## src/rtl/core_types_pkg.sv

```systemverilog
// Shared core types for the operand-collector launch path.
// Info bundle typedef and its default width.
package core_types_pkg;

    localparam int OC_PAIR_INFO_WIDTH = 18;

    typedef logic [OC_PAIR_INFO_WIDTH-1:0] oc_launch_info_t;

endpackage

```

## src/rtl/oc_info_fifo.sv

```systemverilog
// In-order circular FIFO of per-op info; any depth, pointers wrap at DEPTH-1.
module oc_info_fifo #(
    parameter int DEPTH     = 3,
    parameter int LOG_DEPTH = $clog2(DEPTH),
    parameter int W         = 18
) (
    input  logic         CLK,
    input  logic         nRST,
    input  logic         enq,
    input  logic [W-1:0] enq_data,
    input  logic         deq,
    output logic         full,
    output logic         empty,
    output logic [W-1:0] head_data
);

    logic [W-1:0]         mem_q [DEPTH];
    logic [W-1:0]         mem_d [DEPTH];
    logic [LOG_DEPTH-1:0] head_q, head_d;
    logic [LOG_DEPTH-1:0] tail_q, tail_d;
    logic [LOG_DEPTH:0]   count_q, count_d;
    logic                 enq_ok, deq_ok;

    function automatic logic [LOG_DEPTH-1:0] wrap_inc(input logic [LOG_DEPTH-1:0] p);
        return (p == LOG_DEPTH'(DEPTH - 1)) ? '0 : p + 1'b1;
    endfunction

    assign full      = (count_q == (LOG_DEPTH + 1)'(DEPTH));
    assign empty     = (count_q == '0);
    assign head_data = mem_q[head_q];
    assign enq_ok    = enq & ~full;
    assign deq_ok    = deq & ~empty;

    always_comb begin
        mem_d   = mem_q;
        head_d  = head_q;
        tail_d  = tail_q;
        count_d = count_q;
        if (enq_ok) begin
            mem_d[tail_q] = enq_data;
            tail_d        = wrap_inc(tail_q);
        end
        if (deq_ok) begin
            head_d = wrap_inc(head_q);
        end
        unique case ({enq_ok, deq_ok})
            2'b10:   count_d = count_q + 1'b1;
            2'b01:   count_d = count_q - 1'b1;
            default: count_d = count_q;
        endcase
    end

    always_ff @(posedge CLK or negedge nRST) begin
        if (!nRST) begin
            for (int i = 0; i < DEPTH; i++) mem_q[i] <= '0;
            head_q  <= '0;
            tail_q  <= '0;
            count_q <= '0;
        end else begin
            mem_q   <= mem_d;
            head_q  <= head_d;
            tail_q  <= tail_d;
            count_q <= count_d;
        end
    end

endmodule

```

## src/rtl/oc_pair_launch.sv

```systemverilog
// Pairs A/B operand-collector heads with in-order op info into a launch register.
// Optional OC_PAIR_LAUNCH_PERF_EN adds saturating wait/stall counters.
module oc_pair_launch
    import core_types_pkg::*;
#(
    parameter int OC_ENTRIES     = 3,
    parameter int LOG_OC_ENTRIES = $clog2(OC_ENTRIES),
    parameter int INFO_WIDTH     = $bits(oc_launch_info_t)
) (
    input  logic                  CLK,
    input  logic                  nRST,
    input  logic                  issue_valid,
    input  logic [INFO_WIDTH-1:0] issue_info,
    output logic                  issue_ready,
    input  logic                  A_operand_collected,
    output logic                  A_operand_collected_ack,
    input  logic [31:0]           A_operand_data,
    output logic                  A_operand_data_ack,
    input  logic                  B_operand_collected,
    output logic                  B_operand_collected_ack,
    input  logic [31:0]           B_operand_data,
    output logic                  B_operand_data_ack,
    output logic                  launch_valid,
    output logic [INFO_WIDTH-1:0] launch_info,
    output logic [31:0]           launch_A,
    output logic [31:0]           launch_B,
`ifdef OC_PAIR_LAUNCH_PERF_EN
    output logic [31:0]           perf_wait_A_cycles,
    output logic [31:0]           perf_wait_B_cycles,
    output logic [31:0]           perf_stall_cycles,
`endif
    input  logic                  launch_ready
);

    logic                  fifo_full, fifo_empty;
    logic [INFO_WIDTH-1:0] head_info;
    logic                  launch_free, fire;

    logic                  launch_valid_q, launch_valid_d;
    logic [INFO_WIDTH-1:0] launch_info_q, launch_info_d;
    logic [31:0]           launch_a_q, launch_a_d;
    logic [31:0]           launch_b_q, launch_b_d;

    oc_info_fifo #(
        .DEPTH     (OC_ENTRIES),
        .LOG_DEPTH (LOG_OC_ENTRIES),
        .W         (INFO_WIDTH)
    ) u_fifo (
        .CLK       (CLK),
        .nRST      (nRST),
        .enq       (issue_valid),
        .enq_data  (issue_info),
        .deq       (fire),
        .full      (fifo_full),
        .empty     (fifo_empty),
        .head_data (head_info)
    );

    assign issue_ready = ~fifo_full;
    assign launch_free = ~launch_valid_q | launch_ready;
    assign fire = ~fifo_empty & A_operand_collected
                & B_operand_collected & launch_free;

    // Both collectors always pop together so their entries stay paired.
    assign A_operand_collected_ack = fire;
    assign A_operand_data_ack      = fire;
    assign B_operand_collected_ack = fire;
    assign B_operand_data_ack      = fire;

    always_comb begin
        launch_valid_d = launch_valid_q;
        launch_info_d  = launch_info_q;
        launch_a_d     = launch_a_q;
        launch_b_d     = launch_b_q;
        if (fire) begin
            launch_valid_d = 1'b1;
            launch_info_d  = head_info;
            launch_a_d     = A_operand_data;
            launch_b_d     = B_operand_data;
        end else if (launch_ready) begin
            launch_valid_d = 1'b0;
        end
    end

    always_ff @(posedge CLK or negedge nRST) begin
        if (!nRST) begin
            launch_valid_q <= 1'b0;
            launch_info_q  <= '0;
            launch_a_q     <= '0;
            launch_b_q     <= '0;
        end else begin
            launch_valid_q <= launch_valid_d;
            launch_info_q  <= launch_info_d;
            launch_a_q     <= launch_a_d;
            launch_b_q     <= launch_b_d;
        end
    end

    assign launch_valid = launch_valid_q;
    assign launch_info  = launch_info_q;
    assign launch_A     = launch_a_q;
    assign launch_B     = launch_b_q;

`ifdef OC_PAIR_LAUNCH_PERF_EN
    logic [31:0] perf_wait_a_q, perf_wait_a_d;
    logic [31:0] perf_wait_b_q, perf_wait_b_d;
    logic [31:0] perf_stall_q, perf_stall_d;
    logic        wait_a, wait_b, stall;

    assign wait_a = ~fifo_empty & ~A_operand_collected;
    assign wait_b = ~fifo_empty & A_operand_collected & ~B_operand_collected;
    assign stall  = launch_valid_q & ~launch_ready;

    always_comb begin
        perf_wait_a_d = perf_wait_a_q;
        perf_wait_b_d = perf_wait_b_q;
        perf_stall_d  = perf_stall_q;
        if (wait_a && ~&perf_wait_a_q) perf_wait_a_d = perf_wait_a_q + 32'd1;
        if (wait_b && ~&perf_wait_b_q) perf_wait_b_d = perf_wait_b_q + 32'd1;
        if (stall && ~&perf_stall_q)   perf_stall_d  = perf_stall_q + 32'd1;
    end

    always_ff @(posedge CLK or negedge nRST) begin
        if (!nRST) begin
            perf_wait_a_q <= '0;
            perf_wait_b_q <= '0;
            perf_stall_q  <= '0;
        end else begin
            perf_wait_a_q <= perf_wait_a_d;
            perf_wait_b_q <= perf_wait_b_d;
            perf_stall_q  <= perf_stall_d;
        end
    end

    assign perf_wait_A_cycles = perf_wait_a_q;
    assign perf_wait_B_cycles = perf_wait_b_q;
    assign perf_stall_cycles  = perf_stall_q;
`endif

    a_issue_not_full: assert property (@(posedge CLK) disable iff (!nRST)
        issue_valid |-> issue_ready)
        else $error("issue_valid while FIFO full; op dropped");

    a_collect_has_op: assert property (@(posedge CLK) disable iff (!nRST)
        (A_operand_collected | B_operand_collected) |-> ~fifo_empty)
        else $error("operand collected with empty op FIFO");

endmodule

```

## config.mk

```make
export PLATFORM = asap7
export DESIGN_NAME = oc_pair_launch
export DESIGN_NICKNAME = d
export VERILOG_FILES = /design/src/rtl/core_types_pkg.sv /design/src/rtl/oc_info_fifo.sv /design/src/rtl/oc_pair_launch.sv
export SDC_FILE = /design/constraint.sdc
export NUM_CORES = 1
export LEC_CHECK = 0
export ABC_CLOCK_PERIOD_IN_PS = 540
export BUFFER_PORTS_ARGS = -buffer_cell BUFx4_ASAP7_75t_R
export CORE_MARGIN = 1
export CORE_UTILIZATION = 55
export CORNER = WC
export DETAILED_ROUTE_END_ITERATION = 10
export GPL_TIMING_DRIVEN = 0
export PLACE_DENSITY = 0.82
export SYNTH_ARGS = -nofsm -noshare
export SYNTH_HDL_FRONTEND = slang
export SYNTH_SLANG_ARGS = --single-unit
```

## constraint.sdc

```tcl
# times in ps, capacitances in fF
create_clock -name CLK -period 540 [get_ports CLK]
set_input_delay 108 -clock CLK [delete_from_list [all_inputs] [get_ports CLK]]
set_output_delay 108 -clock CLK [all_outputs]
set_load 1 [all_outputs]
```

## asap7_excerpts/config.mk

```make
# Excerpt of asap7/config.mk
# The design's config.mk overrides what is set with ?=.
export DONT_USE_CELLS          = *x1p*_ASAP7* *xp*_ASAP7*
export DONT_USE_CELLS          += SDF* ICG*
export IO_PLACER_H             ?= M4
export IO_PLACER_V             ?= M5
export PLACE_DENSITY ?= 0.60
export MIN_ROUTING_LAYER       ?= M2
export MIN_CLK_ROUTING_LAYER   ?= M4
export MAX_ROUTING_LAYER       ?= M7
```

## asap7_excerpts/tech.lef

```lef
# Excerpt of asap7/lef/asap7_tech_1x_201209.lef
LAYER M1
  TYPE ROUTING ;
  DIRECTION VERTICAL ;
  PITCH 0.036 ;
  WIDTH 0.018 ;
END M1
LAYER M2
  TYPE ROUTING ;
  DIRECTION HORIZONTAL ;
  WIDTH 0.018 ;
  PITCH 0.045 0.036 ;
END M2
LAYER M3
  TYPE ROUTING ;
  DIRECTION VERTICAL ;
  PITCH 0.036 ;
  WIDTH 0.018 ;
END M3
LAYER M4
  TYPE ROUTING ;
  DIRECTION HORIZONTAL ;
  PITCH 0.048 ;
  WIDTH 0.024 ;
END M4
LAYER M5
  TYPE ROUTING ;
  DIRECTION VERTICAL ;
  PITCH 0.048 ;
  WIDTH 0.024 ;
END M5
LAYER M6
  TYPE ROUTING ;
  DIRECTION HORIZONTAL ;
  PITCH 0.064 ;
  WIDTH 0.032 ;
END M6
LAYER M7
  TYPE ROUTING ;
  DIRECTION VERTICAL ;
  PITCH 0.064 ;
  WIDTH 0.032 ;
  TYPE ROUTING ;
  DIRECTION VERTICAL ;
END M7
# Excerpt of asap7/lef/asap7sc7p5t_28_R_1x_220121a.lef
SITE asap7sc7p5t
  CLASS CORE ;
  SIZE 0.054 BY 0.270 ;
END asap7sc7p5t
```

## asap7_excerpts/setRC.tcl

```tcl
# Excerpt of asap7/setRC.tcl
# Resistance in kohm and capacitance in fF, per um of wire. Final timing uses extracted values instead.
set_layer_rc -layer M2 -resistance 4.62311E-02 -capacitance 1.84542E-01
set_layer_rc -layer M3 -resistance 3.63251E-02 -capacitance 1.53955E-01
set_layer_rc -layer M4 -resistance 2.03083E-02 -capacitance 1.89434E-01
set_layer_rc -layer M5 -resistance 1.93005E-02 -capacitance 1.71593E-01
set_layer_rc -layer M6 -resistance 1.18619E-02 -capacitance 1.76146E-01
set_layer_rc -layer M7 -resistance 1.25311E-02 -capacitance 1.47030E-01
set_wire_rc -signal -resistance 3.23151E-02 -capacitance 1.73323E-01
set_wire_rc -clock -resistance 5.13971E-02 -capacitance 1.44549E-01
```

## asap7_excerpts/cells.lib

```liberty
/* An excerpt, not the whole library; the values are those that the flow read. Cells: for some kinds
   of gate, the type with the most total area after synthesis of run 1. Some cells of the worst
   setup path after layout of run 1 are included. Some of that path's arcs have their delay table,
   with only the index points near the path's slews and loads. Of an arc's conditions, only those
   that set its delay on the path are kept. Units and nominal conditions, the same in each file, are
   given once. Everything else is left out. */
/* asap7/lib/NLDM/asap7sc7p5t_AO_RVT_SS_nldm_211120.lib.gz */
library (asap7sc7p5t_AO_RVT_SS_nldm_211120) {
  delay_model : table_lookup;
  capacitive_load_unit (1,ff);
  leakage_power_unit : "1pW";
  time_unit : "1ps";
  voltage_unit : "1V";
  input_threshold_pct_fall : 50;
  input_threshold_pct_rise : 50;
  nom_temperature : 100;
  nom_voltage : 0.63;
  output_threshold_pct_fall : 50;
  output_threshold_pct_rise : 50;
  slew_lower_threshold_pct_fall : 10;
  slew_lower_threshold_pct_rise : 10;
  slew_upper_threshold_pct_fall : 90;
  slew_upper_threshold_pct_rise : 90;
  operating_conditions (PVT_0P63V_100C) {
    process : 1;
    temperature : 100;
    voltage : 0.63;
  }
  cell (AO21x1_ASAP7_75t_R) {
    area : 0.08748;
    leakage_power () {
      value : 1595.57;
    }
    pin (Y) {
      direction : output;
      function : "(A1 * A2) + (B)";
      max_capacitance : 46.08;
    }
    pin (A1) {
      direction : input;
      capacitance : 0.514506;
    }
    pin (A2) {
      direction : input;
      capacitance : 0.528252;
    }
    pin (B) {
      direction : input;
      capacitance : 0.529141;
    }
  }
}
/* asap7/lib/NLDM/asap7sc7p5t_INVBUF_RVT_SS_nldm_220122.lib.gz */
library (asap7sc7p5t_INVBUF_RVT_SS_nldm_211120) {
  lu_table_template (delay_template_7x7_x1) {
    variable_1 : input_net_transition;
    variable_2 : total_output_net_capacitance;
  }
  cell (BUFx2_ASAP7_75t_R) {
    area : 0.0729;
    pin (Y) {
      direction : output;
      function : "A";
      max_capacitance : 92.16;
      timing () {
        related_pin : "A";
        timing_sense : positive_unate;
        timing_type : combinational;
        cell_fall (delay_template_7x7_x1) {
          index_1 ("10, 20, 40");
          index_2 ("1.44, 2.88");
          values ( \
            "29.3422, 33.9744", \
            "32.9584, 37.607", \
            "39.9892, 44.6455" \
          );
        }
      }
    }
    pin (A) {
      direction : input;
      capacitance : 0.5065;
    }
  }
  cell (BUFx4_ASAP7_75t_R) {
    area : 0.10206;
    pin (Y) {
      direction : output;
      function : "A";
      max_capacitance : 184.32;
      timing () {
        related_pin : "A";
        timing_sense : positive_unate;
        timing_type : combinational;
        cell_fall (delay_template_7x7_x1) {
          index_1 ("10, 20");
          index_2 ("2.88, 5.76");
          values ( \
            "41.3493, 46.899", \
            "44.8485, 50.4083" \
          );
        }
      }
    }
    pin (A) {
      direction : input;
      capacitance : 0.511385;
    }
  }
  cell (INVx1_ASAP7_75t_R) {
    area : 0.04374;
    leakage_power () {
      value : 707.158;
    }
    pin (Y) {
      direction : output;
      function : "!A";
      max_capacitance : 46.08;
    }
    pin (A) {
      direction : input;
      capacitance : 0.578766;
    }
  }
  cell (INVx4_ASAP7_75t_R) {
    area : 0.08748;
    pin (Y) {
      direction : output;
      function : "!A";
      max_capacitance : 184.32;
      timing () {
        related_pin : "A";
        timing_sense : negative_unate;
        timing_type : combinational;
        cell_fall (delay_template_7x7_x1) {
          index_1 ("20, 40, 80, 160");
          index_2 ("5.76, 11.52");
          values ( \
            "16.8706, 24.0388", \
            "22.9865, 31.6428", \
            "31.2518, 43.417", \
            "42.3885, 59.3723" \
          );
        }
      }
    }
    pin (A) {
      direction : input;
      capacitance : 2.17094;
    }
  }
}
/* asap7/lib/NLDM/asap7sc7p5t_OA_RVT_SS_nldm_211120.lib.gz */
library (asap7sc7p5t_OA_RVT_SS_nldm_211120) {
  lu_table_template (delay_template_7x7_x1) {
    variable_1 : input_net_transition;
    variable_2 : total_output_net_capacitance;
  }
  cell (OA211x2_ASAP7_75t_R) {
    area : 0.11664;
    pin (Y) {
      direction : output;
      function : "(A1 * B * C) + (A2 * B * C)";
      max_capacitance : 92.16;
      timing () {
        related_pin : "A1";
        timing_sense : positive_unate;
        timing_type : combinational;
        cell_fall (delay_template_7x7_x1) {
          index_1 ("40, 80");
          index_2 ("1.44, 2.88");
          values ( \
            "56.8861, 62.9885", \
            "65.9658, 72.1268" \
          );
        }
      }
    }
    pin (A1) {
      direction : input;
      capacitance : 0.452518;
    }
    pin (A2) {
      direction : input;
      capacitance : 0.481403;
    }
    pin (B) {
      direction : input;
      capacitance : 0.364942;
    }
    pin (C) {
      direction : input;
      capacitance : 0.375156;
    }
  }
  cell (OAI21x1_ASAP7_75t_R) {
    area : 0.11664;
    pin (Y) {
      direction : output;
      function : "(!A1 * !A2) + (!B)";
      max_capacitance : 46.08;
      timing () {
        related_pin : "B";
        timing_sense : negative_unate;
        timing_type : combinational;
        when : "(!A1 * A2)";
        cell_rise (delay_template_7x7_x1) {
          index_1 ("20, 40, 80");
          index_2 ("2.88, 5.76");
          values ( \
            "20.9088, 30.3401", \
            "27.9025, 37.7898", \
            "37.5461, 51.2348" \
          );
        }
      }
    }
    pin (A1) {
      direction : input;
      capacitance : 1.02824;
    }
    pin (A2) {
      direction : input;
      capacitance : 0.874367;
    }
    pin (B) {
      direction : input;
      capacitance : 1.16756;
    }
  }
}
/* asap7/lib/NLDM/asap7sc7p5t_SEQ_RVT_SS_nldm_220123.lib */
library (asap7sc7p5t_SEQ_RVT_SS_nldm_220123) {
  lu_table_template (delay_template_7x7) {
    variable_1 : input_net_transition;
    variable_2 : total_output_net_capacitance;
  }
  cell (DFFASRHQNx1_ASAP7_75t_R) {
    area : 0.37908;
    leakage_power () {
      value : 4004.39;
    }
    pin (QN) {
      direction : output;
      function : "IQN";
      max_capacitance : 46.08;
      timing () {
        related_pin : "CLK";
        timing_sense : non_unate;
        timing_type : rising_edge;
        cell_fall (delay_template_7x7) {
          index_1 ("10, 20, 40");
          index_2 ("0.72, 1.44");
          values ( \
            "82.1774, 91.5516", \
            "85.879, 95.2297", \
            "92.7843, 102.134" \
          );
        }
      }
    }
    pin (CLK) {
      direction : input;
      capacitance : 0.433982;
    }
    pin (D) {
      direction : input;
      capacitance : 0.527811;
    }
    pin (RESETN) {
      direction : input;
      capacitance : 0.704025;
    }
    pin (SETN) {
      direction : input;
      capacitance : 1.02641;
    }
    ff (IQN,IQNN) {
      clear : "!SETN";
      clocked_on : "CLK";
      next_state : "!D";
      preset : "!RESETN";
    }
  }
}
/* asap7/lib/NLDM/asap7sc7p5t_SIMPLE_RVT_SS_nldm_211120.lib.gz */
library (asap7sc7p5t_SIMPLE_RVT_SS_nldm_211120) {
  cell (AND2x2_ASAP7_75t_R) {
    area : 0.08748;
    leakage_power () {
      value : 2258.46;
    }
    pin (Y) {
      direction : output;
      function : "(A * B)";
      max_capacitance : 92.16;
    }
    pin (A) {
      direction : input;
      capacitance : 0.447496;
    }
    pin (B) {
      direction : input;
      capacitance : 0.490388;
    }
  }
}
```

Cells and area after synthesis of run 1, for the excerpt's cell types --
Instances and area:
- DFFASRHQNx1 | count 144, area 54.588 µm²
- AO21x1 | count 122, area 10.673 µm²
- AND2x2 | count 67, area 5.861 µm²
- INVx1 | count 124, area 5.424 µm²
- BUFx2 | count 32, area 2.333 µm²
- OA211x2 | count 16, area 1.866 µm²
- OAI21x1 | count 5, area 0.583 µm²
- types not in the excerpt (17) | count 155, area 14.726 µm²
- total | count 665, area 96.053 µm²

Slew, load and delay along the final worst setup path of run 1 --
Extracted parasitics: loads include the wires, and delays are computed at the effective capacitance, not at the whole load.
Start of the path: kind register -> output, launch clock arrival 123.2 ps
Arc by arc:
- DFFASRHQNx1 | pins CLK to QN, edge in and out rise to fall, input wire delay 0.0 ps, slew at the input 22.1 ps, output load 1.14 fF, cell delay 92.0 ps, output arrival 215.2 ps
- OA211x2 | pins A1 to Y, edge in and out fall to fall, input wire delay 0.1 ps, slew at the input 40.1 ps, output load 2.09 fF, cell delay 59.5 ps, output arrival 274.8 ps
- OAI21x1 | pins B to Y, edge in and out fall to rise, input wire delay 0.4 ps, slew at the input 27.9 ps, output load 4.57 fF, cell delay 29.1 ps, output arrival 304.4 ps
- INVx4 | pins A to Y, edge in and out rise to fall, input wire delay 0.4 ps, slew at the input 78.7 ps, output load 7.19 fF, cell delay 33.2 ps, output arrival 338.0 ps
- BUFx2 | pins A to Y, edge in and out fall to fall, input wire delay 2.1 ps, slew at the input 39.5 ps, output load 0.53 fF, cell delay 36.9 ps, output arrival 377.0 ps
- BUFx4 | pins A to Y, edge in and out fall to fall, input wire delay 0.0 ps, slew at the input 11.0 ps, output load 1.24 fF, cell delay 38.5 ps, output arrival 415.5 ps
End of the path: arrival time 415.7 ps, required time 432.0 ps, path slack 16.3 ps

==> summary.md, run 1 <==
Setup total negative slack on the finished layout was measured at 0 ps. In this run the tool buffered the top-level ports with 175 buffer cells. For the area of the multi-input gates, the log shows 32.3 um2.

Counting cells, the worst reg-to-reg path comes to 6. The synthesis-to-layout area growth works out to 35.0%. Across the routed clock network, the largest skew measured is 7.70 ps. The worst setup path is launched from a flip-flop.

Counting flops with an async set or reset pin after synthesis yields a share of 100%. The CTS clock-pin slew for the worst setup and hold paths came out at 24 ps. The run gives 0 as the number of antenna diodes. The leakage power is 1350 nW. For the worst-skew pair, the clock arrives at the later sink with an insertion delay of 124 ps. Once placement finished, the instance area stood at 124 um2. By area, the combinational part of the netlist is dominated by compound AO/OA/AOI/OAI gates. For the number of nets at the end of the flow, the log shows 1101. In the synthesized netlist, the number of instances is 665.

The tools report the sequential-to-total area share from yosys stat as 56.8%. The sequential cells in the finished layout cover a total of 54.6 um2. For this design the top-level I/O count stands at 176. The total net switching power is 0.000379 W, and the part of the total power dissipated in sequential elements is 36.5%. The detail-routed net length per standard cell was 1.91 um.

For the detailed-route via count, the log shows 7248. The power per unit of standard cell area was 9420 nW/um2. The clock passes through at most 2 buffers. The dominant cell by count in the synthesized netlist was DFFASRHQNx1_ASAP7_75t_R. Internal cell power: 0.000841 W. In the synthesized netlist, the cells that appear most often are 144 x DFFASRHQNx1_ASAP7_75t_R, 124 x INVx1_ASAP7_75t_R, 122 x AO21x1_ASAP7_75t_R, 67 x AND2x2_ASAP7_75t_R, 52 x AND3x1_ASAP7_75t_R. The shortest clock period the worst path allows after layout came out at 524 ps.

The logs give 48 for the placement row count and 2.74 mV for the peak supply drop. Clock tree synthesis inserted a total of 17 buffers. The number of filler instances in the final layout is 879. Type of the worst min-delay path: primary input to async pin. The worst setup path is captured at an output pin. In this run the worst path has a maximum fanout of 10. In this run the number of H-tree levels came out at 4. The sum of net half-perimeters after detailed placement is 1.57 mm, and the switching power as a share of total power is 31.0%. After Yosys synthesis, and, or, nand and nor cells account for 16.4% of the synthesized area. The tools report the clock tree root buffer cell as BUFx4_ASAP7_75t_R.

TritonCTS built the clock tree. The largest net degree at the start of global routing was 58. The die covers 231 um2. Detailed routing placed a total of 1.05 mm of wire on M3. The run gives 416 ps as the endpoint arrival time on the critical path. The mapped netlist covers 96.1 um2. The run gives 6627 as the number of global-route vias before repair.

The routed design uses 287 um of M4 wire. The number of register bits inferred by synthesis was 144; the number of endpoints failing setup at the final stage was 0. The post-synthesis adder-cell area fraction works out to 0%. For the number of different library cells in the post-synthesis netlist, the log shows 24. The share of the cycle needed by the critical path after routing works out to 97.0%.

Clock sink count: 144. The tools report the worst hold-check slack as 5.32 ps. The run gives 4 as the length of the first detailed-routing pass in iterations. The run gives 171 um2 as the placeable core region. The flow ran to the end, and the final reports show no timing, DRC or antenna violations. Across the run, the number of max-cap violations was 0. The wire length reported by the detailed router is 2.15 mm, and the transition at the pin with the smallest max-transition slack is 138 ps. The finished cells cover 130 um2. The top flip-flop cell by instance count after synthesis was DFFASRHQNx1_ASAP7_75t_R. Across all register-to-register paths, the minimum setup slack is 99 ps. A synthesized cell averages 0.144 um2.

For this configuration, the core starts out at a cell density of 56.2%. Data on the critical path is required at its endpoint by 432 ps. In the final routing, the length of wire on M2 measures 694 um.

In the routed layout, each cell is associated on average with a via count of 6.46. After detailed routing, the number of remaining DRC violations is 0. The run gives 1 as the count of synthesis-stage warnings from yosys.

Worst setup path category: flip-flop to output pin. The first-pass GRT wire length came out at 3.37 mm. In this run the critical register-to-register path is launched from u_fifo.count_q[0]$_DFFE_PN0P_. The count of nets left with antenna violations once routing finished came out at 0. By area the synthesized netlist is led by DFFASRHQNx1_ASAP7_75t_R 57%, AO21x1_ASAP7_75t_R 11%, AND2x2_ASAP7_75t_R 6.1%. Of the total power, combinational logic draws 44.1%. The tools report the reg-to-reg critical path endpoint as u_fifo.mem_q[27]$_DFFE_PN0P_. The weighted congestion reported at the end of routability-driven placement is 0.581, and the aggregate global-route resource usage is 11.6%.

The die is 15.2 um wide. Summed over all layers, the global routing overflow is 0. Summing the areas of all compound-gate instances in the mapped netlist gives 17.0% of the synthesized area. Number of hold-slack violations in the final timing report: 0.

The top cell type by area accounts for 56.8% of the synthesized area. Of the cells placed in the final design, the portion with a size suffix greater than 1 is 36.5%. The leading area contributor after synthesis is DFFASRHQNx1_ASAP7_75t_R. Based on the critical path, the design can be clocked at up to 1.91 GHz.

Headroom to the max-slew limit came out at 57.0%. The synthesized netlist devotes 0.334% of its cell area to XOR and XNOR gates. The final count of pins violating max slew was 0; the die span in y was 15.2 um. For the first-iteration detailed-routing DRC count, the log shows 146. The tools report the share of power burned in the clock network as 19.4%.
==> worst max-delay path by stage <==
stage / from / end / slack [ps] / cells after the start
after floorplan: A_operand_collected / A_operand_data_ack / 95 / 6
after global placement: A_operand_collected / B_operand_data_ack / -9 / 8
after detailed placement: A_operand_collected / B_operand_data_ack / -10 / 8
after CTS: launch_valid$_DFFE_PN0P_ / B_operand_data_ack / 2 / 5
after global routing: launch_valid$_DFFE_PN0P_ / A_operand_data_ack / -0.02 / 5
final: launch_valid$_DFFE_PN0P_ / B_operand_data_ack / 16 / 5
==> worst max-delay path: stages (launching register included) <==
cell and delay, ps:
DFFASRHQNx1_ASAP7_75t_R 92, OA211x2_ASAP7_75t_R 60, OAI21x1_ASAP7_75t_R 29, INVx4_ASAP7_75t_R 33, BUFx2_ASAP7_75t_R 37, BUFx4_ASAP7_75t_R 39
==> metal layers <==
metal / up-vias / GRT usage, % / share of wire (%)
M7: - / 0 / 0
M2: 3855 / 26.3 / 32
M6: 0 / 0 / 0
M5: 0 / 4.13 / 5.2
M3: 618 / 23.3 / 49
M1: 2658 / - / -
M4: 117 / 3.26 / 13
==> power groups by stage <==
stage / Combinational [W] / Sequential (W) / Clock, W
2_1_floorplan: 0.000349 / 0.000447 / 0
3_3_place_gp: 0.000524 / 0.000451 / 0
3_5_place_dp: 0.000531 / 0.000452 / 0
4_1_cts: 0.000538 / 0.000446 / 0.000238
5_1_grt: 0.000566 / 0.000451 / 0.000247
6_report: 0.000539 / 0.000446 / 0.000237
==> state kept, by name, summed over array words and instances (netlist names) <==
signal          flops
u_fifo.tail_q       2
u_fifo.count_q      3
launch_info        18
launch_valid        1
launch_B           32
u_fifo.head_q       2
u_fifo.mem_q       54
launch_A           32
==> cell usage in the layout, fill, tap and decap left out, drive strengths merged, types with 17 or more instances in the layout <==
| cell type | instances |
|---|---|
| DFFASRHQN | 144 |
| TIEHI | 144 |
| NOR2 | 17 |
| OA21 | 24 |
| NAND2 | 23 |
| BUF | 253 |
| AND3 | 52 |
| INV | 133 |
| AO21 | 122 |
| AND2 | 67 |
==> kinds of logic after synthesis <==
logic type | after synthesis
AND/OR/NAND/NOR | 178
AO/OA/AOI/OAI | 172
XOR/XNOR | 2
buffers and inverters | 168
other | 1
flip-flops | 144
==> final cells by class <==
type	instances	share of cell area, %
sequential	144	42.1
multi-input combinational	352	24.9
timing repair buffer	187	15.0
tie	144	4.86
inverter	126	4.29
clock buffer	26	3.64
buffer	40	2.54
tap	96	2.16
clock inverter	6	0.405
timing repair inverter	1	0.0450
==> metrics by stage <==
stage,utilization (%),worst slack [ps],power (W),cells
2_1_floorplan,-,95.5,0.000796,808
3_3_place_gp,72.0,-9.41,0.000975,1079
3_5_place_dp,72.5,-10.2,0.000983,1081
4_1_cts,75.7,1.82,0.00122,1117
5_1_grt,76.0,-0.0157,0.00126,1122
6_report,76.0,16.3,0.00122,1122
==> timing repair <==
item / CTS / global route
hold buffers: 1 / 1
pin swaps: 1 / 0
gates cloned: 1 / 0
hold endpoints to repair: 33 / 1
setup buffers: 4 / 4
resized for setup: 1 / 0
setup endpoints to repair: 4 / 3
No activity file was read; power rests on OpenSTA's default activity.
==> run 2, diff against run 1 <==
--- a/config.mk
+++ b/config.mk
@@ -8,11 +8,11 @@
 export ABC_CLOCK_PERIOD_IN_PS = 540
 export BUFFER_PORTS_ARGS = -buffer_cell BUFx4_ASAP7_75t_R
 export CORE_MARGIN = 1
-export CORE_UTILIZATION = 55
+export CORE_UTILIZATION = 47
 export CORNER = WC
 export DETAILED_ROUTE_END_ITERATION = 10
 export GPL_TIMING_DRIVEN = 0
-export PLACE_DENSITY = 0.82
+export PLACE_DENSITY = 0.72
 export SYNTH_ARGS = -nofsm -noshare
 export SYNTH_HDL_FRONTEND = slang
 export SYNTH_SLANG_ARGS = --single-unit
==> summary.md, run 2 (synthesis results as in run 1) <==
Setup clock skew after layout: 8.12 ps (+0.420 ps). The flow ran to the end, and the final reports show no timing, DRC or antenna violations. The number of global-route vias before repair is 6341 (-4.3%), and the flip-flop count of the largest register after layout is 54 (unchanged). The placeable core region is 200 um2 (+17%). The floorplan die area was 266 um2 (+15%). Category of the worst setup path launch point: a flip-flop. Cell family contributing the most delay on the critical path: buffers and inverters. The type of the worst min-delay path was primary input to async pin. The non-filler instance count after layout was 1131 (+0.80%); the total non-filler cell area in the finished layout was 130 um2 (+0.20%). Traced cell by cell, the critical path runs through OA211x2 > OAI21x1 > INVx4 > BUFx2 > BUFx4. The largest fanout of any net on the critical path is 9 (-1), and the sum of net half-perimeters after detailed placement is 1.57 mm (+0.14%).

The number of endpoints failing setup at the final stage is 0 (unchanged), and the largest net degree at the start of global routing is 52 (-10%). The number of antenna diodes was 0 (unchanged). u_fifo.mem_q holds more flip-flops than any other register. The run gives 48.0% (-8.3 points) as the starting utilization of the core area. The share of cells above drive strength 1 is 36.6% (+0.062 points), and the placed cell area is 124 um2 (+0.19%). The endpoint arrival time on the critical path was 415 ps (about the same).

Worst path required time: 432 ps (about the same). For the max-slew headroom at the worst pin, the log shows 49.2% (-7.8 points). The number of nets with antenna violations after detailed routing came out at 0 (unchanged). The logs give 1350 nW (about the same) for the leakage power and 0.550 (-5.3%) for the weighted congestion reported at the end of routability-driven placement. The least setup slack across all paths after layout was 17.2 ps (+0.893 ps); the detailed-route via count was 7207 (-0.57%). Clock tree root buffer cell: BUFx4_ASAP7_75t_R. The aggregate global-route resource usage was 10.0% (-1.5 points); the number of buffers and inverters on the critical path was 3 (unchanged).

The tools report the deepest clock path buffer count as 2 (unchanged). For the number of nets at the end of the flow, the log shows 1102 (+0.091%). The minimum setup slack after placement was -13.4 ps (-3.19 ps); the mean number of vias per cell was 6.37 (-1.4%). Category of the worst setup path capture point: an output pin. The highest cell delay on the worst timing path is 92 ps (about the same), and the worst-skew pair later-pin latency is 125 ps (about the same). The deepest level of the CTS H-tree came out at 4 (unchanged). The logs give 144 (unchanged) for the clock sink count and 64.9% (-11 points) for the utilization of the core after routing. The placement row count is 52 (+8.3%). The wire length reported by the detailed router was 2.20 mm (+2.3%); the power consumption was 0.00122 W (-0.18%).

The tools report the highest achievable clock rate as 1.91 GHz (+0.17%). The most common cell after layout, fill and taps aside is BUFx4_ASAP7_75t_R. Residual overflow from global routing: 0 (unchanged). The first-iteration detailed-routing DRC count came out at 136 (-6.8%). The area growth from synthesis to layout is 35.3%. The slowest stage of the critical path belongs to the cell DFFASRHQNx1_ASAP7_75t_R. Power per unit of standard cell area: 9380 nW/um2 (-0.38%). The critical path is of the flip-flop to output pin type. The shortest clock period the worst path allows after layout works out to 523 ps (-0.893 ps).

The I/O pin count was 176 (unchanged); the number of buffers inserted by port buffering was 175 (unchanged). The detail-routed net length per standard cell works out to 1.94 um (+1.5%). First-pass GRT wire length: 3.35 mm (-0.62%).

For the total CTS buffers, the log shows 17 (unchanged). The reg2reg setup slack was 95 ps (-4 ps); the length of the first detailed-routing pass in iterations was 4 (unchanged). The peak supply drop is 3.06 mV (+12%). The die span in y is 16.3 um (+7.1%), and the CTS clock-pin slew for the worst setup and hold paths is 23 ps (about the same).

TritonCTS built the clock tree. The share of the cycle needed by the critical path after routing works out to 96.8% (-0.17 points). The final count of pins violating max slew is 0 (unchanged).

For the count of placed standard cells including taps, the log shows 1089 (+0.74%). The residual DRC count is 0 (unchanged). In the layout the commonest cells are 175 x BUFx4_ASAP7_75t_R, 144 x DFFASRHQNx1_ASAP7_75t_R, 144 x TIEHIx1_ASAP7_75t_R, 124 x INVx1_ASAP7_75t_R, 122 x AO21x1_ASAP7_75t_R.

The number of max-capacitance violations reported was 0 (unchanged). The floorplan die width is 16.3 um (+7.1%), and the number of hold-slack violations in the final timing report is 0 (unchanged). The transition at the pin with the smallest max-transition slack works out to 162 ps (+24.8 ps).
run 2: cell count changes in the layout (fill, tap and decap cells not counted), sizes merged:
cell | before | now
INV | 133 | 137
BUF | 253 | 250
run 2: area by class of cell:
type                    instances  area, um2
multi-input cells             352       32.3
inverters                     126       5.57
flip-flops and latches        144       54.6
repair buffers                188       19.6
well taps                     104       3.03
repair inverters                1     0.0583
fillers                      1104       70.2
clock inverters                10      0.904
plain buffers                  40       3.30
clock buffers                  22       4.30
tie cells                     144       6.30
run 2: final timing paths:
path	cells past startpoint	end	from
max reg2reg	6	launch_A[0]$_DFFE_PN0P_	launch_valid$_DFFE_PN0P_
max	5	A_operand_data_ack	launch_valid$_DFFE_PN0P_
min in group CLK	3	launch_valid$_DFFE_PN0P_	launch_ready
min reg2reg	1	u_fifo.mem_q[53]$_DFFE_PN0P_	u_fifo.mem_q[53]$_DFFE_PN0P_
max in group asynchronous	4	launch_B[6]$_DFFE_PN0P_	nRST
min	2	u_fifo.mem_q[47]$_DFFE_PN0P_	nRST
run 2: metrics by stage:
| step | hold slack, ps | setup TNS [ps] |
|---|---|---|
| finish | 9.89 | 0 |
| detailed placement | 85.7 | -39.9 |
| global route | 9.28 | -0.514 |
| CTS | 1.23 | 0 |
| floorplan | 79.8 | 0 |
| global placement | 85.5 | -34.8 |
run 2: power by group:
| group | switching [W] | total [W] | internal, W |
|---|---|---|---|
| Combinational | 0.000242 | 0.000538 | 0.000295 |
| Sequential | 0.0000407 | 0.000444 | 0.000403 |
| Clock | 0.000100 | 0.000237 | 0.000136 |
run 2: metal layers:
layer | part of all wire, % | track usage (%) | wire length, um | up-vias
M7 | 0 | 0 | 0 | -
M5 | 5.6 | 3.72 | 122 | 0
M4 | 12 | 3.23 | 253 | 123
M1 | - | - | - | 2660
M2 | 37 | 23.8 | 809 | 3902
M3 | 46 | 19.0 | 1010 | 522
M6 | 0 | 0 | 0 | 0
run 2: what timing repair did:
item	in CTS	in global routing
hold buffers	1	1
setup endpoints to repair	4	3
pin swaps	1	0
setup buffers	4	5
cloned	1	0
resized for setup	1	0
hold endpoints to repair	50	1
